This design was run with a modified .lib file in place of the original IHP SG13G2 PDK's. Gate delays, capacitances and power were changed (see the excerpt below), so these are not the results of the original IHP SG13G2. The PDK's .lef, .gds and wire RC files are unchanged.

**src/rtl/scan_chain_responder.sv**
```systemverilog
// Purpose : CUT-side scan chain block; holds the circuit state as 4 parallel scan chains.
// Latency : shift/capture act on the clock edge; sdo is a direct tap of the tail flops (+1 cycle when retimed).
// Backpr. : none; the BIST controller owns scanmode timing and the block responds on every edge.
//
// Optional feature macro: SCAN_SDO_RETIME_EN
//   defined   -> sdo is registered by one extra flop per chain (reset 0, updates every cycle).
//   undefined -> sdo is a combinational tap of the tail flop of each chain.
//
// Ports:
//   clk          single clock, all state changes on the rising edge
//   rst          asynchronous active-low reset
//   bistmode     1 = scan control, 0 = functional operation
//   scanmode     under bistmode: 1 = shift, 0 = capture
//   sdi[3:0]     serial input, bit c feeds the head of chain c
//   sdo[3:0]     serial output, bit c is the tail of chain c
//   func_d       functional next-state from the CUT logic (4*CHAIN_LEN bits)
//   func_q       current state flop values (4*CHAIN_LEN bits)
//   shift_cnt    shifts since the last capture, saturating at CHAIN_LEN
//   load_ok      last capture followed a full load
//   short_load   sticky: some capture followed fewer than CHAIN_LEN shifts
//   pattern_cnt  captures in this BIST session, saturating at 65535
//
// Chain c occupies func_q[c*CHAIN_LEN +: CHAIN_LEN]; head is the low index,
// tail is the high index. A shift moves every bit one place toward the tail.

module scan_chain_responder #(
    parameter int CHAIN_LEN = 14
) (
    input  logic                   clk,
    input  logic                   rst,
    input  logic                   bistmode,
    input  logic                   scanmode,
    input  logic [3:0]             sdi,
    output logic [3:0]             sdo,
    input  logic [4*CHAIN_LEN-1:0] func_d,
    output logic [4*CHAIN_LEN-1:0] func_q,
    output logic [7:0]             shift_cnt,
    output logic                   load_ok,
    output logic                   short_load,
    output logic [15:0]            pattern_cnt
);

    localparam int         W    = 4 * CHAIN_LEN;
    localparam logic [7:0] LEN8 = 8'(CHAIN_LEN);

    // ------------------------------------------------------------------
    // Session FSM
    //   OFF  : functional operation, counters hold
    //   SCAN : shifting (also the state after the session-entry edge)
    //   CAP  : capture cycles after the first one (multi-cycle functional clocking)
    // ------------------------------------------------------------------
    typedef enum logic [1:0] {
        ST_OFF  = 2'd0,
        ST_SCAN = 2'd1,
        ST_CAP  = 2'd2
    } state_t;

    state_t state;
    state_t state_nxt;

    // Per-edge control strobes decoded from state and mode inputs.
    logic do_shift;       // data path shifts on this edge
    logic session_start;  // OFF -> SCAN edge: counters and flags restart
    logic cap_first;      // SCAN -> CAP edge: the one edge that scores a pattern

    always_ff @(posedge clk or negedge rst) begin
        if (!rst) begin
            state <= ST_OFF;
        end else begin
            state <= state_nxt;
        end
    end

    always_comb begin
        state_nxt     = state;
        do_shift      = 1'b0;
        session_start = 1'b0;
        cap_first     = 1'b0;

        if (!bistmode) begin
            // Dropping bistmode wins over everything: functional load, counters hold.
            state_nxt = ST_OFF;
        end else begin
            do_shift = scanmode;
            case (state)
                ST_OFF: begin
                    // Entry edge always lands in SCAN; the data path still acts
                    // on this edge according to scanmode.
                    state_nxt     = ST_SCAN;
                    session_start = 1'b1;
                end
                ST_SCAN: begin
                    if (!scanmode) begin
                        state_nxt = ST_CAP;
                        cap_first = 1'b1;
                    end
                end
                ST_CAP: begin
                    if (scanmode) begin
                        state_nxt = ST_SCAN;
                    end
                end
                default: begin
                    state_nxt = ST_OFF;
                end
            endcase
        end
    end

    // ------------------------------------------------------------------
    // Chain data path
    // ------------------------------------------------------------------
    logic [W-1:0] shifted;
    logic [3:0]   tail;

    for (genvar c = 0; c < 4; c++) begin : g_chain
        // Bits 0..LEN-2 of the chain move up one place; sdi enters at the head.
        assign shifted[c*CHAIN_LEN +: CHAIN_LEN] = {func_q[c*CHAIN_LEN +: CHAIN_LEN-1], sdi[c]};
        assign tail[c]                           = func_q[c*CHAIN_LEN + CHAIN_LEN - 1];
    end

    // Functional mode and every capture cycle load func_d; only shift edges shift.
    always_ff @(posedge clk or negedge rst) begin
        if (!rst) begin
            func_q <= '0;
        end else if (do_shift) begin
            func_q <= shifted;
        end else begin
            func_q <= func_d;
        end
    end

    // ------------------------------------------------------------------
    // Load tracking and pattern counting
    // ------------------------------------------------------------------
    always_ff @(posedge clk or negedge rst) begin
        if (!rst) begin
            shift_cnt   <= 8'd0;
            pattern_cnt <= 16'd0;
            load_ok     <= 1'b0;
            short_load  <= 1'b0;
        end else if (session_start) begin
            // New session: everything restarts, but a shift on the entry edge
            // is still the first shift of the first load.
            shift_cnt   <= do_shift ? 8'd1 : 8'd0;
            pattern_cnt <= 16'd0;
            load_ok     <= 1'b0;
            short_load  <= 1'b0;
        end else if (cap_first) begin
            if (pattern_cnt != 16'hFFFF) begin
                pattern_cnt <= pattern_cnt + 16'd1;
            end
            load_ok <= (shift_cnt == LEN8);
            if (shift_cnt < LEN8) begin
                short_load <= 1'b1;
            end
            shift_cnt <= 8'd0;
        end else if (do_shift && (shift_cnt < LEN8)) begin
            // Shifting past a full load keeps moving data but the count saturates.
            shift_cnt <= shift_cnt + 8'd1;
        end
    end

    // ------------------------------------------------------------------
    // Serial output
    // ------------------------------------------------------------------
`ifdef SCAN_SDO_RETIME_EN
    // Retime flop runs every cycle regardless of mode so sdo is always
    // exactly the tail value of the previous cycle.
    logic [3:0] sdo_r;

    always_ff @(posedge clk or negedge rst) begin
        if (!rst) begin
            sdo_r <= 4'd0;
        end else begin
            sdo_r <= tail;
        end
    end

    assign sdo = sdo_r;
`else
    assign sdo = tail;
`endif

endmodule

```
**config.mk**
```make
export PLATFORM = ihp-sg13g2
export DESIGN_NAME = scan_chain_responder
export DESIGN_NICKNAME = d
export VERILOG_FILES = /design/src/rtl/scan_chain_responder.sv
export SDC_FILE = /design/constraint.sdc
export NUM_CORES = 1
export LEC_CHECK = 0
export ABC_AREA = 1
export BUFFER_PORTS_ARGS = -buffer_cell sg13g2_buf_2
export CELL_PAD_IN_SITES_DETAIL_PLACEMENT = 0
export CELL_PAD_IN_SITES_GLOBAL_PLACEMENT = 1
export CORE_UTILIZATION = 41
export CTS_BUF_LIST = sg13g2_buf_2 sg13g2_buf_4 sg13g2_buf_8
export CTS_CLUSTER_SIZE = 7
export DETAILED_ROUTE_END_ITERATION = 8
export GPL_ROUTABILITY_DRIVEN = 0
export GPL_TIMING_DRIVEN = 0
export HOLD_SLACK_MARGIN = 0.12
export LIB_FILES = /design/modified/sg13g2_stdcell_typ_1p20V_25C.lib
export PLACE_DENSITY = 0.83
export SYNTH_ARGS = -nofsm -noshare
export SYNTH_HDL_FRONTEND = slang
export SYNTH_SLANG_ARGS = --single-unit
```
**constraint.sdc**
```tcl
create_clock -name clk -period 1.2 [get_ports clk]
set_input_delay 0.06 -clock clk [delete_from_list [all_inputs] [get_ports clk]]
set_output_delay 0.06 -clock clk [all_outputs]
set_load 0.01 [all_outputs]
```
**ihp-sg13g2_excerpts/config.mk**
```make
# Excerpt of ihp-sg13g2/config.mk
# A value set with ?= is a default, which the design's own settings replace.
export DONT_USE_CELLS += \
sg13g2_lgcp_1 \
sg13g2_sighold \
sg13g2_slgcp_1 \
sg13g2_dfrbp_2
export CORE_MARGIN ?= 17.5
export PLACE_DENSITY ?= 0.65
export MIN_ROUTING_LAYER    ?= Metal2
export MAX_ROUTING_LAYER    ?= Metal5
```
**ihp-sg13g2_excerpts/tech.lef**
```lef
# Excerpt of ihp-sg13g2/lef/sg13g2_tech.lef
LAYER Metal1
  TYPE ROUTING ;
  DIRECTION HORIZONTAL ;
  PITCH 0.42 ;
  WIDTH 0.16 ;
END Metal1
LAYER Metal2
  TYPE ROUTING ;
  DIRECTION VERTICAL ;
  PITCH 0.48 ;
  WIDTH 0.20 ;
END Metal2
LAYER Metal3
  TYPE ROUTING ;
  DIRECTION HORIZONTAL ;
  PITCH 0.42 ;
  WIDTH 0.20 ;
END Metal3
LAYER Metal4
  TYPE ROUTING ;
  DIRECTION VERTICAL ;
  PITCH 0.48 ;
  WIDTH 0.20 ;
END Metal4
LAYER Metal5
  TYPE ROUTING ;
  DIRECTION HORIZONTAL ;
  PITCH 0.42 ;
  WIDTH 0.20 ;
END Metal5
# Excerpt of ihp-sg13g2/lef/sg13g2_stdcell.lef
SITE CoreSite
  CLASS CORE ;
  SIZE 0.48 BY 3.78 ;
END CoreSite
```
**ihp-sg13g2_excerpts/setRC.tcl**
```tcl
# Excerpt of ihp-sg13g2/setRC.tcl
# kohm/um and pF/um, for estimates until the routed wires are extracted.
set_layer_rc -layer Metal2 -resistance 2.53519E-03 -capacitance 1.69121E-04
set_layer_rc -layer Metal3 -resistance 1.54329E-03 -capacitance 1.82832E-04
set_layer_rc -layer Metal4 -resistance 6.31424E-04 -capacitance 1.66454E-04
set_layer_rc -layer Metal5 -resistance 6.84051E-04 -capacitance 8.57431E-05
set_wire_rc -signal -resistance 2.07259E-03 -capacitance 1.73072E-04
set_wire_rc -clock -resistance 2.48603E-03 -capacitance 1.44812E-04
```
**ihp-sg13g2_excerpts/modified/cells.lib**
```liberty
/* Modified .lib (not the original IHP SG13G2 values) */
/* An excerpt, not the whole library; the values are the modified ones that the flow read. It holds,
   for a selection of cell families, the type with the most instances after synthesis of run 1. Some
   cells of the worst setup path after synthesis of run 1 are included. Delay tables are given for
   some arcs of that path, cut to the rows and columns near its slews and loads. Further tables are
   examples, with their first few index points only. Other cells, attributes and tables are omitted.
   */
/* /design/modified/sg13g2_stdcell_typ_1p20V_25C.lib (modified) */
library (sg13g2_stdcell_typ_1p20V_25C) {
  delay_model : table_lookup;
  capacitive_load_unit (1,pf);
  leakage_power_unit : "1pW";
  time_unit : "1ns";
  voltage_unit : "1V";
  input_threshold_pct_fall : 50;
  input_threshold_pct_rise : 50;
  nom_voltage : 1.2;
  output_threshold_pct_fall : 50;
  output_threshold_pct_rise : 50;
  slew_lower_threshold_pct_fall : 20;
  slew_lower_threshold_pct_rise : 20;
  slew_upper_threshold_pct_fall : 80;
  slew_upper_threshold_pct_rise : 80;
  power_lut_template (POWER_7x7ds1) {
    variable_1 : input_transition_time;
    variable_2 : total_output_net_capacitance;
  }
  lu_table_template (TIMING_DELAY_7x7ds1) {
    variable_1 : input_net_transition;
    variable_2 : total_output_net_capacitance;
  }
  power_lut_template (passive_POWER_7x1ds1) {
    variable_1 : input_transition_time;
  }
  cell (sg13g2_a21oi_1) {
    area : 9.072;
    cell_leakage_power : 85.8578;
    pin (Y) {
      direction : "output";
      function : "!((A1*A2)+B1)";
      timing () {
        related_pin : "A1";
        timing_sense : negative_unate;
        timing_type : combinational;
        cell_rise (TIMING_DELAY_7x7ds1) {
          index_1 ("0.0186, 0.0966");
          index_2 ("0.001, 0.0234");
          values ( \
            "0.0333062, 0.126879", \
            "0.0515799, 0.149925" \
          );
        }
      }
    }
    pin (A1) {
      direction : "input";
      capacitance : 0.00295364;
    }
    pin (A2) {
      direction : "input";
      capacitance : 0.0029885;
    }
    pin (B1) {
      direction : "input";
      capacitance : 0.00282072;
    }
  }
  cell (sg13g2_and2_1) {
    area : 9.072;
    cell_leakage_power : 101.831;
    pin (X) {
      direction : "output";
      function : "(A*B)";
      timing () {
        related_pin : "A";
        timing_sense : positive_unate;
        timing_type : combinational;
        cell_rise (TIMING_DELAY_7x7ds1) {
          index_1 ("0.0186, 0.0966, 0.174");
          index_2 ("0.001, 0.0234");
          values ( \
            "0.0397785, 0.0810492", \
            "0.0590923, 0.100947", \
            "0.0717666, 0.114117" \
          );
        }
      }
    }
    pin (A) {
      direction : "input";
      capacitance : 0.00294937;
    }
    pin (B) {
      direction : "input";
      capacitance : 0.0029419;
    }
  }
  cell (sg13g2_buf_1) {
    area : 7.2576;
    cell_leakage_power : 97.079;
    pin (X) {
      direction : "output";
      function : "A";
    }
    pin (A) {
      direction : "input";
      capacitance : 0.00192388;
    }
  }
  cell (sg13g2_buf_16) {
    area : 45.36;
    pin (X) {
      direction : "output";
      function : "A";
      timing () {
        related_pin : "A";
        timing_sense : positive_unate;
        timing_type : combinational;
        cell_rise (TIMING_DELAY_7x7ds1) {
          index_1 ("0.0186, 0.0966");
          index_2 ("0.001, 0.3744");
          values ( \
            "0.0358205, 0.0831629", \
            "0.0599104, 0.108017" \
          );
        }
      }
    }
    pin (A) {
      direction : "input";
      capacitance : 0.0144924;
    }
  }
  cell (sg13g2_dfrbpq_1) {
    area : 48.9888;
    cell_leakage_power : 326.73;
    pin (Q) {
      direction : "output";
      function : "IQ";
      timing () {
        related_pin : "CLK";
        timing_sense : non_unate;
        timing_type : rising_edge;
        cell_rise (TIMING_DELAY_7x7ds1) {
          index_1 ("0.0186, 0.0966, 0.174");
          index_2 ("0.0234, 0.039, 0.0648");
          values ( \
            "0.161736, 0.193357, 0.245822", \
            "0.189582, 0.221288, 0.273492", \
            "0.208232, 0.23993, 0.292126" \
          );
        }
      }
    }
    pin (CLK) {
      direction : "input";
      capacitance : 0.00299125;
      internal_power () {
        rise_power (passive_POWER_7x1ds1) {
          index_1 ("0.0186, 0.0966");
          values ( \
            "0.019111, 0.0184427" \
          );
        }
      }
    }
    pin (D) {
      direction : "input";
      capacitance : 0.00153319;
    }
    pin (RESET_B) {
      direction : "input";
      capacitance : 0.00549359;
    }
    ff (IQ,IQN) {
      clear : "RESET_B'";
      clocked_on : "CLK";
      next_state : "D";
    }
  }
  cell (sg13g2_inv_1) {
    area : 5.4432;
    cell_leakage_power : 65.5233;
    pin (Y) {
      direction : "output";
      function : "!(A)";
    }
    pin (A) {
      direction : "input";
      capacitance : 0.0025807;
    }
  }
  cell (sg13g2_inv_8) {
    area : 18.144;
    pin (Y) {
      direction : "output";
      function : "!(A)";
      timing () {
        related_pin : "A";
        timing_sense : negative_unate;
        timing_type : combinational;
        cell_fall (TIMING_DELAY_7x7ds1) {
          index_1 ("0.0966, 0.174, 0.3294");
          index_2 ("0.001, 0.1872, 0.312");
          values ( \
            "0.0292197, 0.110813, 0.146564", \
            "0.0363965, 0.142722, 0.184761", \
            "0.0453282, 0.190455, 0.244657" \
          );
        }
      }
    }
    pin (A) {
      direction : "input";
      capacitance : 0.0202056;
    }
  }
  cell (sg13g2_mux2_1) {
    area : 18.144;
    cell_leakage_power : 160.12;
    pin (X) {
      direction : "output";
      function : "(!S*A0)+(S*A1)";
      timing () {
        related_pin : "A0";
        timing_sense : positive_unate;
        timing_type : combinational;
        cell_rise (TIMING_DELAY_7x7ds1) {
          index_1 ("0.0186, 0.0966");
          index_2 ("0.001, 0.0234, 0.039");
          values ( \
            "0.0521009, 0.0986729, 0.127947", \
            "0.0755211, 0.122313, 0.15165" \
          );
        }
      }
      internal_power () {
        related_pin : "S";
        rise_power (POWER_7x7ds1) {
          index_1 ("0.0186, 0.0966, 0.174");
          index_2 ("0.001, 0.0234, 0.039");
          values ( \
            "0.0132521, 0.0138078, 0.0138479", \
            "0.0131187, 0.0136462, 0.0137315", \
            "0.0130732, 0.0134973, 0.0135872" \
          );
        }
      }
    }
    pin (A0) {
      direction : "input";
      capacitance : 0.00308641;
    }
    pin (A1) {
      direction : "input";
      capacitance : 0.00320192;
    }
    pin (S) {
      direction : "input";
      capacitance : 0.00560584;
    }
  }
  cell (sg13g2_nand2_1) {
    area : 7.2576;
    cell_leakage_power : 67.4338;
    pin (Y) {
      direction : "output";
      function : "!(A*B)";
    }
    pin (A) {
      direction : "input";
      capacitance : 0.00285707;
    }
    pin (B) {
      direction : "input";
      capacitance : 0.00294834;
    }
  }
  cell (sg13g2_nand4_1) {
    area : 10.8864;
    pin (Y) {
      direction : "output";
      function : "!(A*B*C*D)";
      timing () {
        related_pin : "A";
        timing_sense : negative_unate;
        timing_type : combinational;
        cell_fall (TIMING_DELAY_7x7ds1) {
          index_1 ("0.0186, 0.0966");
          index_2 ("0.001, 0.0234");
          values ( \
            "0.0479994, 0.198416", \
            "0.0699584, 0.226381" \
          );
        }
      }
    }
    pin (A) {
      direction : "input";
      capacitance : 0.00284232;
    }
    pin (B) {
      direction : "input";
      capacitance : 0.00298024;
    }
    pin (C) {
      direction : "input";
      capacitance : 0.00299878;
    }
    pin (D) {
      direction : "input";
      capacitance : 0.00296935;
    }
  }
  cell (sg13g2_nor2_1) {
    area : 7.2576;
    cell_leakage_power : 69.6557;
    pin (Y) {
      direction : "output";
      function : "!(A+B)";
    }
    pin (A) {
      direction : "input";
      capacitance : 0.00258458;
    }
    pin (B) {
      direction : "input";
      capacitance : 0.0024812;
    }
  }
  cell (sg13g2_nor2_2) {
    area : 10.8864;
    pin (Y) {
      direction : "output";
      function : "!(A+B)";
      timing () {
        related_pin : "B";
        timing_sense : negative_unate;
        timing_type : combinational;
        cell_rise (TIMING_DELAY_7x7ds1) {
          index_1 ("0.0186, 0.0966");
          index_2 ("0.001, 0.0234");
          values ( \
            "0.0276442, 0.0883923", \
            "0.0459106, 0.118585" \
          );
        }
      }
    }
    pin (A) {
      direction : "input";
      capacitance : 0.00493282;
    }
    pin (B) {
      direction : "input";
      capacitance : 0.00476367;
    }
  }
  cell (sg13g2_o21ai_1) {
    area : 9.072;
    cell_leakage_power : 130.439;
    pin (Y) {
      direction : "output";
      function : "!((A1+A2)*B1)";
      timing () {
        related_pin : "A1";
        timing_sense : negative_unate;
        timing_type : combinational;
        cell_fall (TIMING_DELAY_7x7ds1) {
          index_1 ("0.0186, 0.0966");
          index_2 ("0.001, 0.0234, 0.039");
          values ( \
            "0.0259519, 0.079175, 0.115414", \
            "0.0409988, 0.0988708, 0.135372" \
          );
        }
      }
      internal_power () {
        related_pin : "B1";
        rise_power (POWER_7x7ds1) {
          index_1 ("0.0186, 0.0966, 0.174");
          index_2 ("0.001, 0.0234");
          values ( \
            "0.00284813, 0.00371182", \
            "0.0025902, 0.00331488", \
            "0.00283957, 0.00307161" \
          );
        }
      }
    }
    pin (A1) {
      direction : "input";
      capacitance : 0.00313554;
    }
    pin (A2) {
      direction : "input";
      capacitance : 0.00310676;
    }
    pin (B1) {
      direction : "input";
      capacitance : 0.00298496;
    }
  }
  cell (sg13g2_or4_1) {
    area : 14.5152;
    cell_leakage_power : 96.805;
    pin (X) {
      direction : "output";
      function : "(A+B+C+D)";
      timing () {
        related_pin : "D";
        timing_sense : positive_unate;
        timing_type : combinational;
        cell_fall (TIMING_DELAY_7x7ds1) {
          index_1 ("0.0186, 0.0966, 0.174");
          index_2 ("0.001, 0.0234, 0.039");
          values ( \
            "0.07458, 0.120543, 0.142748", \
            "0.0882853, 0.134436, 0.156439", \
            "0.10099, 0.147352, 0.169517" \
          );
        }
      }
    }
    pin (A) {
      direction : "input";
      capacitance : 0.00251021;
    }
    pin (B) {
      direction : "input";
      capacitance : 0.00242224;
    }
    pin (C) {
      direction : "input";
      capacitance : 0.00239046;
    }
    pin (D) {
      direction : "input";
      capacitance : 0.00231082;
    }
  }
}
```
The following results are with the modified .lib, not the original.
* Yosys cells after proc, flatten, opt, wreduce, memory -nomap -nowiden
Index checks and enable logic that the tools add are counted.
** Cells by class
- Equality and inequality tests :: 6
- Reduce and logical (&&, ||, !) cells :: 9
- $add $sub $neg :: 2
- Magnitude comparators :: 1
- Muxes and demuxes :: 23
** Operators by type and width (number)
- $mux 56 :: 1
- $mux 16 :: 3
- $mux 8 :: 3
- $add 16x1->16 const B :: 1
- $ne 16x16->1 const B :: 1
- $mux 1 :: 12
- $add 8x1->8 const B :: 1
- $eq 8x4->1 const B :: 1
- $lt 8x4->1 const B :: 1
- $mux 2 :: 3
- $ne 3x3->1 const B :: 2
- $pmux 2 s3 :: 1
- $reduce_and 2->1 :: 3
- $reduce_bool 2->1 :: 3
- $reduce_bool 3->1 :: 1
- $eq 2x1->1 const B :: 1
- $eq 2x2->1 const B :: 1
- $logic_not 2->1 :: 1
- $logic_and 1x1->1 :: 1
** Storage, ports and cells
- Output and inout port bits :: 86
- Input port bits :: 64
- Register bits after elaboration :: 84

* Logic depth before layout (Yosys ltp)
Gate-level depths: netlist of run 1.
- Depth after elaboration :: 5
- Gate-level depth with buffers :: 12
- Mapped depth without buffers :: 12

* Worst setup path after synthesis of run 1
No wires, ideal clock.
- Kind :: register to register
- From :: reg pattern_cnt[3]
- To :: reg pattern_cnt[10]
- Required time :: 1115 ps
- Stages on the path, launching flop included :: 11
- Library setup time :: 85 ps
- Path slack :: 227 ps
- Buffers on the path :: 2
- Data arrival time :: 888 ps
- Cell sequence :: dfrbpq_1 -> inv_8 -> or4_1 -> or4_1 -> or4_1 -> nor2_2 -> nand4_1 -> o21ai_1 -> buf_8 -> buf_16 -> o21ai_1
** On the way
- Cells in the longest elaborated chain, start to end :: 4
- Elaborated cells on any way between the ends :: 7
** Ends and longest elaborated chain
- from (decl) :: line 40 : output logic [15:0] pattern_cnt
- from (signal assigned) :: line 151 : pattern_cnt <= pattern_cnt + 16'd1;
- $add 16x1->16 :: line 151
- $mux 16 :: line 150 : if (pattern_cnt != 16'hFFFF) begin
- $mux 16 :: line 149 : end else if (cap_first) begin
- $mux 16 :: line 142 : end else if (session_start) begin
Several ways; a longest one is shown, not always the timed one. The select of a mux whose other input is x is not followed.
A chain may end at the register's enable or synchronous reset.

* Final worst setup path of run 1
- From :: reg pattern_cnt[3]
- To :: reg pattern_cnt[11]
The elaborated chain is that of the path after synthesis.

* The excerpt's cells in the synthesized netlist of run 1
** Instances and area
- dfrbpq_1 :: number 84, area 4115.1 µm²
- mux2_1 :: number 56, area 1016.1 µm²
- o21ai_1 :: number 36, area 326.6 µm²
- inv_1 :: number 29, area 157.9 µm²
- nand2_1 :: number 21, area 152.4 µm²
- buf_1 :: number 13, area 94.3 µm²
- nor2_1 :: number 8, area 58.1 µm²
- a21oi_1 :: number 6, area 54.4 µm²
- or4_1 :: number 4, area 58.1 µm²
- and2_1 :: number 4, area 36.3 µm²
- nand4_1 :: number 2, area 21.8 µm²
- nor2_2 :: number 2, area 21.8 µm²
- buf_16 :: number 1, area 45.4 µm²
- inv_8 :: number 1, area 18.1 µm²
- other types (11) :: number 29, area 293.9 µm²
- all cells :: number 296, area 6470.1 µm²

* Slew, load and delay along the worst setup path after synthesis of run 1
No wires, ideal clock.
** Launch
- Kind :: register to register
- Clock arrival at the launching flip-flop :: 0.0000 ns
** Arcs
- dfrbpq_1 :: timing arc CLK->Q, edges rise->rise, slew at the input 0.0000 ns, fanout 3, load 0.0336 pF, cell delay 0.1758 ns
- inv_8 :: timing arc A->Y, edges rise->fall, slew at the input 0.1052 ns, fanout 3, load 0.0079 pF, cell delay 0.0332 ns
- or4_1 :: timing arc B->X, edges fall->fall, slew at the input 0.0219 ns, fanout 4, load 0.0103 pF, cell delay 0.1158 ns
- or4_1 :: timing arc D->X, edges fall->fall, slew at the input 0.0346 ns, fanout 4, load 0.0103 pF, cell delay 0.0964 ns
- or4_1 :: timing arc D->X, edges fall->fall, slew at the input 0.0346 ns, fanout 4, load 0.0125 pF, cell delay 0.1010 ns
- nor2_2 :: timing arc B->Y, edges fall->rise, slew at the input 0.0384 ns, fanout 3, load 0.0084 pF, cell delay 0.0533 ns
- nand4_1 :: timing arc A->Y, edges rise->fall, slew at the input 0.0495 ns, fanout 3, load 0.0087 pF, cell delay 0.1091 ns
- o21ai_1 :: timing arc A2->Y, edges fall->rise, slew at the input 0.1130 ns, fanout 1, load 0.0074 pF, cell delay 0.0784 ns
- buf_8 :: timing arc A->X, edges rise->rise, slew at the input 0.0671 ns, fanout 6, load 0.0308 pF, cell delay 0.0584 ns
- buf_16 :: timing arc A->X, edges rise->rise, slew at the input 0.0198 ns, fanout 10, load 0.0322 pF, cell delay 0.0401 ns
- o21ai_1 :: timing arc A1->Y, edges rise->fall, slew at the input 0.0141 ns, fanout 1, load 0.0015 pF, cell delay 0.0264 ns
** End of the path
- Data arrival time :: 0.8879 ns
- Required time :: 1.1150 ns
- Path slack :: 0.2270 ns

The following results are with the modified .lib, not the original.
==> results of run 1 <==
sequential cells by signal (all words and copies together), names as in the netlist:
| register | flops |
|---|---|
| short_load | 1 |
| shift_cnt | 8 |
| pattern_cnt | 16 |
| state | 2 |
| load_ok | 1 |
| func_q | 56 |
layout make-up:
type | count | area, sq um
plain buffers | 16 | 172
clock buffers | 29 | 566
fillers | 733 | 5390
inverters | 32 | 191
multi-input cells | 164 | 2000
flip-flops and latches | 84 | 4120
repair buffers | 257 | 2710
worst register-to-register path, stage delays in order, from the launching register on:
cell	delay (ns)
dfrbpq_2	0.15
inv_8	0.02
or4_1	0.12
or4_1	0.12
or4_1	0.12
buf_1	0.04
buf_1	0.03
buf_1	0.04
buf_1	0.04
buf_1	0.04
buf_1	0.04
buf_1	0.04
buf_1	0.04
buf_1	0.04
nand2_1	0.03
nand3_1	0.07
o21ai_1	0.05
per-stage QoR:
step | setup slack, ns | util, %
2_1_floorplan | 0.227 | -
3_3_place_gp | 0.0984 | 51.6
3_5_place_dp | -0.0139 | 52.9
4_1_cts | 0.00846 | 63.5
5_1_grt | 0.00136 | 64.4
6_report | 0.0772 | 64.4
cells in the mapped netlist (all sizes together):
| cell type | count |
|---|---|
| a22oi | 2 |
| dfrbpq | 84 |
| or4 | 4 |
| a21oi | 6 |
| and3 | 1 |
| and2 | 4 |
| nand2b | 1 |
| nor2 | 10 |
| inv | 32 |
| o21ai | 36 |
| mux2 | 56 |
| nor3 | 3 |
| nand2 | 23 |
| nand3 | 15 |
| buf | 16 |
| nor4 | 1 |
| nand4 | 2 |
cell families (layout without fill, tap and decap cells):
logic type / count (synthesis) / count (layout) / share of synthesized area, %
buffers and inverters: 48 / 334 / 5.61
AND/OR/NAND/NOR: 64 / 64 / 8.86
AO/OA/AOI/OAI: 44 / 44 / 6.22
flip-flops: 84 / 84 / 63.6
multiplexers: 56 / 56 / 15.7
per-layer routing:
metal   GRT usage, %  vias up
Metal5             0        -
Metal1             -     1635
Metal4         0.158        0
Metal3          11.5       51
Metal2          23.3     1464
power groups by stage:
stage / Sequential (mW) / Clock (mW) / Combinational (mW)
4_1_cts: 7.11 / 3.14 / 1.20
5_1_grt: 7.15 / 3.26 / 1.30
6_report: 7.13 / 3.11 / 1.22
3_3_place_gp: 7.14 / 0 / 0.939
3_5_place_dp: 7.14 / 0 / 0.990
2_1_floorplan: 7.18 / 0 / 0.393
path summary, 6_finish.rpt:
path                            cells past startpoint                           to  slack, ns                        from
min in group asynchronous                           3   pattern_cnt[4]$_DFFE_PN0P_       0.22                         rst
worst min-delay path                                1     shift_cnt[7]$_DFFE_PN0P_       0.19    shift_cnt[7]$_DFFE_PN0P_
worst min register to register                      1     shift_cnt[7]$_DFFE_PN0P_       0.19    shift_cnt[7]$_DFFE_PN0P_
max in group asynchronous                           6         func_q[29]$_DFF_PN0_       0.60                         rst
worst max-delay path                               16  pattern_cnt[11]$_DFFE_PN0P_       0.08  pattern_cnt[3]$_DFFE_PN0P_
worst max register to register                     16  pattern_cnt[11]$_DFFE_PN0P_       0.08  pattern_cnt[3]$_DFFE_PN0P_
timing repair:
action,CTS,global route
setup buffers,2,17
endpoints found under the setup margin,8,9
endpoints found under the hold margin,59,0
hold buffers,63,0
pin swaps,1,6
gates resized for setup,0,8
==> results.md, run 1 <==
- Seq pwr share: 62.2%
- Post-synthesis sequential area ratio: 63.6%
- Leakage: 386 nW
- Switching share of total power: 11.2%
- Flops & latches, synth: 84
- 1st-iter DRT viols: 169
- Core Footprint: 0.0152 sq mm
- CP cell instances: inv_8, or4_1, or4_1, or4_1, buf_1, buf_1, buf_1, buf_1, buf_1, buf_1, buf_1, buf_1, buf_1, nand2_1, nand3_1, o21ai_1
- Clock share of power: 27.2%
- Setup-failing EPs final: 0
- Cells after DPL: 471
- Total grt overflow: 0
- Cell accounting for the most synthesized area: dfrbpq_1
- Nets: 636
- Most frequent CP cell: buf_1
- Max Root-Sink Buffers: 2
- Critical path's slowest cell: dfrbpq_2
- Area delta synth->final: 50.9%
- DIE AREA: between 0.02 and 0.03 sq mm
- Syn nets: 360
- H-tree levels: 4
- Max-cap check violation count: 0
- Crit start category: flip-flop
- Leading cell type in the layout, fill and taps excluded: buf_2
- Initial antenna violation count: 0
- Clock sink count: 84
- Routed Metal4 length: 316 um
- Initial DRT Pass Iterations: 4
- Comb power frac: 10.6%
- Final hold vios: 0
- Switching pwr: 1.28 mW
- Post-synth top area share: 63.6%
- Overall Global Routing Usage: 8.39%
- Via-per-instance ratio: roughly 5.4
- Final instance area: 0.00977 sq mm
- Top Layer Used: Metal4
- Distinct cells, synth: 25
- Number of global-route vias before repair: 3236
- Worst-skew pair later-pin latency: 0.19 ns
- First-pass GRT wire length: 23.8 mm
- Port Buffers: 149
- Peak supply drop: ~17000 uV
- Setup repair after global routing missed its margin: false
- WL final: between 15 and 20 mm
- Fmax achieved: 0.891 GHz
- TritonCTS clock tree: done
- Power per cell area: roughly 1200 mW/mm^2
- Design Power: around 11 mW
- Diode count: 0
- Cts bufs inserted: 17
- Cell area after synthesis: between 0.006 and 0.007 sq mm
- Layout cell share with drive strength beyond 1: 33.7%
- Starting density of the core: approximately 43%
- Period utilisation layout: 93.6%
- Largest net degree at the start of global routing: 17
- Crit Path Max Fanout: 4
- Kind of critical path: flip-flop to flip-flop
- Metal2 wire length: 9.61 mm
- Most frequent cells in the layout: 150 x buf_2, 79 x dfrbpq_1, 63 x dlygate4sd3_1
- Top post-synthesis cells by area: dfrbpq_1 64%, mux2_1 16%, o21ai_1 5.0%
- CTS clk-pin slew, worst paths: 0.02 ns
- Violated checks: max-fanout violations
- Setup TNS: 0 ns
- Delay-heaviest family, CP: simple AND/OR/NAND/NOR gates
- Yosys warns: 1
- DR DRC count: 0
- ANT nets after route: 0
- WHS: 0.193 ns
- Die span in x: 161 um
- Root Buffer: buf_4
- Worst path max stage delay: 0.15 ns
- Fin crit period: 1.12 ns
- Die H: 161 um
- Crit end category: flip-flop
- P_int: 10.2 mW
- Critical path required time: around 1.3 ns
- Vias post-DR: 3150
- Setup Skew: 0.00285 ns
- Syn Inst Count: between 200 and 300
- Post-Syn Area per Cell: 21.9 sq um
- Worst Hold Class: flip-flop to flip-flop
- Post-DP HPWL: 11.6 mm
- Status: finished, violations left
- Critical Path AT: 1.22 ns
- Metal3 WL post-DR: around 6.3 mm
- Non-Filler Instances: between 500 and 600
- Critical path buffer and inverter count: 10
- Placement Cell Area: 0.00801 sq mm
- Worst slew margin: 91.9%
- Routed len/inst: 27.9 um
- Worst-Margin Slew: 0.204 ns
- Pins over their fanout limit: 1
- FP Rows: 32
- Slew Limit Fails: 0
- Ports: 150
- Tap cells: 0
Power figures use the tool's default switching activity.
==> run 2: changes to the inputs <==
--- a/config.mk
+++ b/config.mk
@@ -9,15 +9,15 @@
 export BUFFER_PORTS_ARGS = -buffer_cell sg13g2_buf_2
 export CELL_PAD_IN_SITES_DETAIL_PLACEMENT = 0
 export CELL_PAD_IN_SITES_GLOBAL_PLACEMENT = 1
-export CORE_UTILIZATION = 41
-export CTS_BUF_LIST = sg13g2_buf_2 sg13g2_buf_4 sg13g2_buf_8
+export CORE_UTILIZATION = 40
+export CTS_BUF_LIST = sg13g2_buf_4 sg13g2_buf_8 sg13g2_buf_16
 export CTS_CLUSTER_SIZE = 7
 export DETAILED_ROUTE_END_ITERATION = 8
 export GPL_ROUTABILITY_DRIVEN = 0
 export GPL_TIMING_DRIVEN = 0
 export HOLD_SLACK_MARGIN = 0.12
 export LIB_FILES = /design/modified/sg13g2_stdcell_typ_1p20V_25C.lib
-export PLACE_DENSITY = 0.83
+export PLACE_DENSITY = 0.81
 export SYNTH_ARGS = -nofsm -noshare
 export SYNTH_HDL_FRONTEND = slang
 export SYNTH_SLANG_ARGS = --single-unit
The following results are with the modified .lib, not the original.
==> run 2 against run 1 <==
The run still ends with max-fanout violations unresolved; combinational power is essentially flat; sequential power barely moved; register-to-register slack about the same; final cell count decreased by 2.6%; core utilization is 1.2 points lower; sequential share of layout area fell by 1.0 points; first-iteration DRC count down 48%; sequential cell count unchanged; critical path depth shrank 4; clock power is 58% higher; clock skew up 0.00055 ns; total power grew 16%.
==> results.md, run 2 (synthesis results as in run 1) <==
- TritonCTS clock tree: done
- DIE AREA: 0.0263 sq mm
- Final hold vios: 0
- Setup-failing EPs final: 0
- Biggest register: func_q
- Critical path required time: 1.36 ns
- Crit start category: flip-flop
- Die span in x: 162 um
- Overall Global Routing Usage: under 10%
- Period utilisation layout: 93.1%
- Reg2reg setup slack: ~0.083 ns
- Cts bufs inserted: 17
- Root Buffer: buf_4
- WHS: around 0.16 ns
- Initial DRT Pass Iterations: 4
- Fmax achieved: 0.895 GHz
- Setup Skew: between 0.003 and 0.004 ns
- Non-Filler Instances: around 570
- Power per cell area: 1320 mW/mm^2
- Worst-Margin Slew: 0.191 ns
- Ports: 150
- Peak supply drop: 18800 uV
- Number of global-route vias before repair: approximately 3300
- Nets: 621
- Pins over their fanout limit: 1
- Area delta synth->final: 54.6%
- Final instance area: between 0.01 and 0.015 sq mm
- Worst Hold Class: input pin to flip-flop
- Max FFs per register: 56
- Max-cap check violation count: 0
- Final core occ: 63.3%
- CTS clk-pin slew, worst paths: 0.02 ns
- Via-per-instance ratio: 5.38
- Fin crit period: 1.12 ns
- Largest net degree at the start of global routing: 17
- Port Buffers: 149
- Vias post-DR: 3048
- Most frequent cells in the layout: 153 x buf_2, 81 x dfrbpq_1, 64 x dlygate4sd3_1
- Worst-skew pair later-pin latency: 0.25 ns
- Critical Path AT: 1.28 ns
- Placement Cell Area: 0.00801 sq mm
- Crit end category: flip-flop
- DR DRC count: 0
- Kind of critical path: flip-flop to flip-flop
- Violated checks: max-fanout violations
- First-pass GRT wire length: 24.5 mm
- Die H: between 150 and 200 um
- Diode count: 0
- ANT nets after route: 0
- Leading cell type in the layout, fill and taps excluded: buf_2
- Core Footprint: 0.0158 sq mm
- Starting density of the core: 40.9%
- FILL cells: 744
- Routed len/inst: 28.3 um
- H-tree levels: 4
- Leakage: 424 nW
- Tap cells: 0
- Layout cell share with drive strength beyond 1: 34.4%
- Clock sink count: 84
- Status: finished, violations left
- Max Root-Sink Buffers: 2
- Slew Limit Fails: 0
- Cells after DPL: 471
- 1st-iter DRT viols: 88
- WL final: 16.1 mm
- Worst slew margin: 92.4%
- Largest registers: func_q x56, pattern_cnt x16, shift_cnt x8
- Total grt overflow: 0
- Crit Path Max Fanout: 8
- Setup TNS: 0 ns
- FP Rows: 33
- Initial antenna violation count: 0
- Post-DP HPWL: 11.5 mm
- Setup repair after global routing missed its margin: true
## run 2: changes by cell type in the layout (fill, tap and decap cells not counted)
cell,before,now
dfrbpq_2,5,3
buf_4,14,13
buf_2,150,153
dfrbpq_1,79,81
buf_8,17,1
a21oi_2,1,0
buf_16,1,17
a21oi_1,5,6
buf_1,57,39
dlygate4sd3_1,63,64
## run 2: report_power, final
part	internal [mW]	switching [mW]	total [mW]
Sequential	7.01	0.114	7.13
Clock	4.01	0.895	4.91
Combinational	0.811	0.395	1.21
Total	11.8	1.40	13.2
## run 2: cell type report
type	count	area, sq um	area share, %
Buffer	16	172	1.72
Clock buffer	29	914	9.14
Inverter	32	191	1.90
Multi-Input combinational cell	164	1990	19.9
Sequential cell	84	4120	41.2
Timing Repair Buffer	242	2610	26.1
## run 2: metal layers
metal | share of wire [%] | wire (um) | track usage, %
Metal5 | 0 | 0 | 0
Metal3 | 43 | 6970 | 13.0
Metal2 | 56 | 8960 | 21.8
Metal4 | 0.80 | 128 | 0
## run 2: critical path, cell delays in order (launching register included)
cell and delay, ns:
dfrbpq_2 0.15, nand2_2 0.06, or4_1 0.11, or4_1 0.11, or4_1 0.11, nor2_2 0.07
nand4_1 0.07, buf_1 0.06, o21ai_1 0.07, buf_8 0.06, buf_16 0.04, buf_2 0.08
o21ai_1 0.05
## run 2: worst paths after layout
path                                               to  cells after the start                  startpoint
min in group asynchronous    shift_cnt[7]$_DFFE_PN0P_                      3                         rst
setup reg to reg           pattern_cnt[7]$_DFFE_PN0P_                     12  pattern_cnt[1]$_DFFE_PN0P_
hold reg to reg              shift_cnt[7]$_DFFE_PN0P_                      1    shift_cnt[7]$_DFFE_PN0P_
setup / recovery           pattern_cnt[7]$_DFFE_PN0P_                     12  pattern_cnt[1]$_DFFE_PN0P_
hold / removal                   func_q[37]$_DFF_PN0_                      3                  func_d[37]
max in group asynchronous        func_q[29]$_DFF_PN0_                      5                         rst
## run 2: metrics by stage
step / setup WS [ns] / power (mW)
detailed placement: -0.00594 / 8.13
finish: 0.0828 / 13.2
floorplan: 0.227 / 7.58
global placement: 0.113 / 8.08
CTS: 0.0116 / 13.3
global route: -0.00145 / 13.5
## run 2: timing repair
item | CTS | global route
setup buffers | 2 | 1
pin swaps | 0 | 1
endpoints found under the setup margin | 8 | 10
gates resized for setup | 0 | 6
hold buffers | 64 | 0
endpoints found under the hold margin | 73 | 0
==> run 3: changes to the inputs <==
==> constraint.sdc (replaced) <==
create_clock -name clk -period 1.2 [get_ports clk]
set_input_delay 0.18 -clock clk [delete_from_list [all_inputs] [get_ports clk]]
set_output_delay 0.18 -clock clk [all_outputs]
set_load 0.01 [all_outputs]
The following results are with the modified .lib, not the original.
==> run 3 against run 2 <==
The flow still finishes with violations (max-fanout violations); critical path depth did not move; global-route usage barely moved; die area did not move; sequential cell count did not move; clock skew barely moved; non-clock buffer count did not move.
==> results.md, run 3 (synthesis results as in run 1) <==
- Final core occ: 63.1%
- Kind of critical path: flip-flop to flip-flop
- Diode count: 0
- Worst r2r src: pattern_cnt[1]$_DFFE_PN0P_
- Port Buffers: 149
- Root Buffer: buf_4
- First-pass GRT wire length: 24.5 mm
- Overall Global Routing Usage: 8.40%
- Fmax achieved: 0.900 GHz
- P_int: 11.8 mW
- Worst Reg-to-Reg Cells: 12
- Tap cells: 0
- Largest net degree at the start of global routing: 17
- Setup-failing EPs final: 0
- FP Rows: 33
- Crit path from: pattern_cnt[1]$_DFFE_PN0P_
- Via-per-instance ratio: 5.34
- CP cell instances: nand2_2, or4_1, or4_1, or4_1, nor2_2, nand4_1, buf_1, o21ai_1, buf_8, buf_16, buf_2, o21ai_1
- Setup repair after global routing missed its margin: false
- Die H: 162 um
- Status: finished, violations left
- Comb power frac: 9.0%
- R2R Path End: pattern_cnt[7]$_DFFE_PN0P_
- Final hold vios: 0
- Most frequent cells in the layout: 151 x buf_2, 81 x dfrbpq_1, 62 x dlygate4sd3_1
- Slew Limit Fails: 0
- ANT nets after route: 0
- Peak supply drop: 18800 uV
- 1st-iter DRT viols: 79
- Starting density of the core: 40.9%
- Leakage: 426 nW
- DR DRC count: 0
- Max FFs per register: 56
- WHS: ~0.13 ns
- Nets: 621
- Setup Skew: around 0.0029 ns
- Worst slew margin: around 90%
- Largest registers: func_q x56, pattern_cnt x16, shift_cnt x8
- Seq pwr share: roughly 54%
- Critical Path AT: 1.27 ns
- Worst Hold Class: input pin to asynchronous set/reset pin
- Fin crit period: 1.11 ns
- Initial DRT Pass Iterations: 4
- H-tree levels: 4
- Critical path's slowest cell: dfrbpq_2
- Crit Path Max Fanout: 8
- Area delta synth->final: 54.3%
- Pins over their fanout limit: 1
- Multi-input logic area: 0.00199 sq mm
- Leading cell type in the layout, fill and taps excluded: buf_2
- Routed len/inst: roughly 28 um
- Most frequent CP cell: or4_1
- Number of global-route vias before repair: 3328
- Cts bufs inserted: 17
- Vias post-DR: 3030
- Violated checks: max-fanout violations
- Reg2reg setup slack: 0.09 ns
- Core Footprint: around 0.016 sq mm
- Layout cell share with drive strength beyond 1: 34.0%
- Worst-Margin Slew: about 0.19 ns
- Max Root-Sink Buffers: 2
- Ports: 150
- Sequential cell area: 0.00412 sq mm
- Post-DP HPWL: 11.5 mm
- TritonCTS clock tree: done
- DIE AREA: 0.0263 sq mm
- Worst path max stage delay: 0.15 ns
- Switching pwr: 1.40 mW
- Initial antenna violation count: 0
- Clock share of power: between 30% and 40%
- Die span in x: between 150 and 200 um
- Crit end category: flip-flop
- Crit start category: flip-flop
- Clock sink count: 84
- Switching share of total power: 10.6%
- WL final: 16.0 mm
- Max-cap check violation count: 0
- Biggest register: func_q
- Power per cell area: 1330 mW/mm^2
- Period utilisation layout: 92.6%
- CTS clk-pin slew, worst paths: about 0.020 ns
- Critical path required time: 1.36 ns
- FILL cells: about 740
- Total grt overflow: 0
- Worst-skew pair later-pin latency: 0.25 ns
run 3: through the flow:
stage	setup WS, ns	total power [mW]	TNS [ns]	instances	area (sq um)
floorplan	0.227	7.58	0	296	6470
global placement	0.113	8.08	0	445	7820
finish	0.0890	13.2	0	567	9980
CTS	0.0116	13.3	0	564	9950
detailed placement	-0.00594	8.13	-0.0274	471	8010
global route	0.00113	13.5	0	567	9980
run 3: worst max-delay path by stage:
| stage | end | slack [ns] |
|---|---|---|
| 2_1_floorplan | pattern_cnt[10]$_DFFE_PN0P_ | 0.23 |
| 3_3_place_gp | pattern_cnt[9]$_DFFE_PN0P_ | 0.11 |
| 3_5_place_dp | pattern_cnt[7]$_DFFE_PN0P_ | -0.006 |
| 4_1_cts | pattern_cnt[7]$_DFFE_PN0P_ | 0.01 |
| 5_1_grt | pattern_cnt[14]$_DFFE_PN0P_ | 0.001 |
| 6_report | pattern_cnt[7]$_DFFE_PN0P_ | 0.09 |
run 3: power groups by stage:
stage | clock, mW | sequential (mW) | combinational [mW]
6_report | 4.91 | 7.13 | 1.19
5_1_grt | 5.09 | 7.15 | 1.28
4_1_cts | 4.97 | 7.11 | 1.19
3_5_place_dp | 0 | 7.14 | 0.985
3_3_place_gp | 0 | 7.14 | 0.939
2_1_floorplan | 0 | 7.18 | 0.393
run 3: final cells by class:
| cell class | instances | area share (%) |
|---|---|---|
| Timing Repair Buffer | 242 | 26.0 |
| Multi-Input combinational cell | 164 | 20.0 |
| Inverter | 32 | 1.91 |
| Sequential cell | 84 | 41.3 |
| Buffer | 16 | 1.73 |
| Clock buffer | 29 | 9.16 |
run 3: what timing repair did:
action	CTS	global route
setup buffers	2	3
gates resized for setup	0	4
setup endpoints to repair	8	8
gates cloned	0	0
pin swaps	0	2
endpoints found under the hold margin	57	0
hold buffers	62	0
run 3: critical path, delay by kind of cell (launching register included):
family                 cells  cell delay, ns
AO/OA/AOI/OAI              2            0.12
buffers and inverters      4            0.24
flip-flops                 1            0.15
AND/OR/NAND/NOR            6            0.53
run 3: metal layers:
metal | GRT usage (%) | up-vias | wire, um
Metal4 | 0 | 0 | 157
Metal1 | - | 1607 | -
Metal2 | 21.7 | 1380 | 8900
Metal5 | 0 | - | 0
Metal3 | 12.9 | 43 | 6920
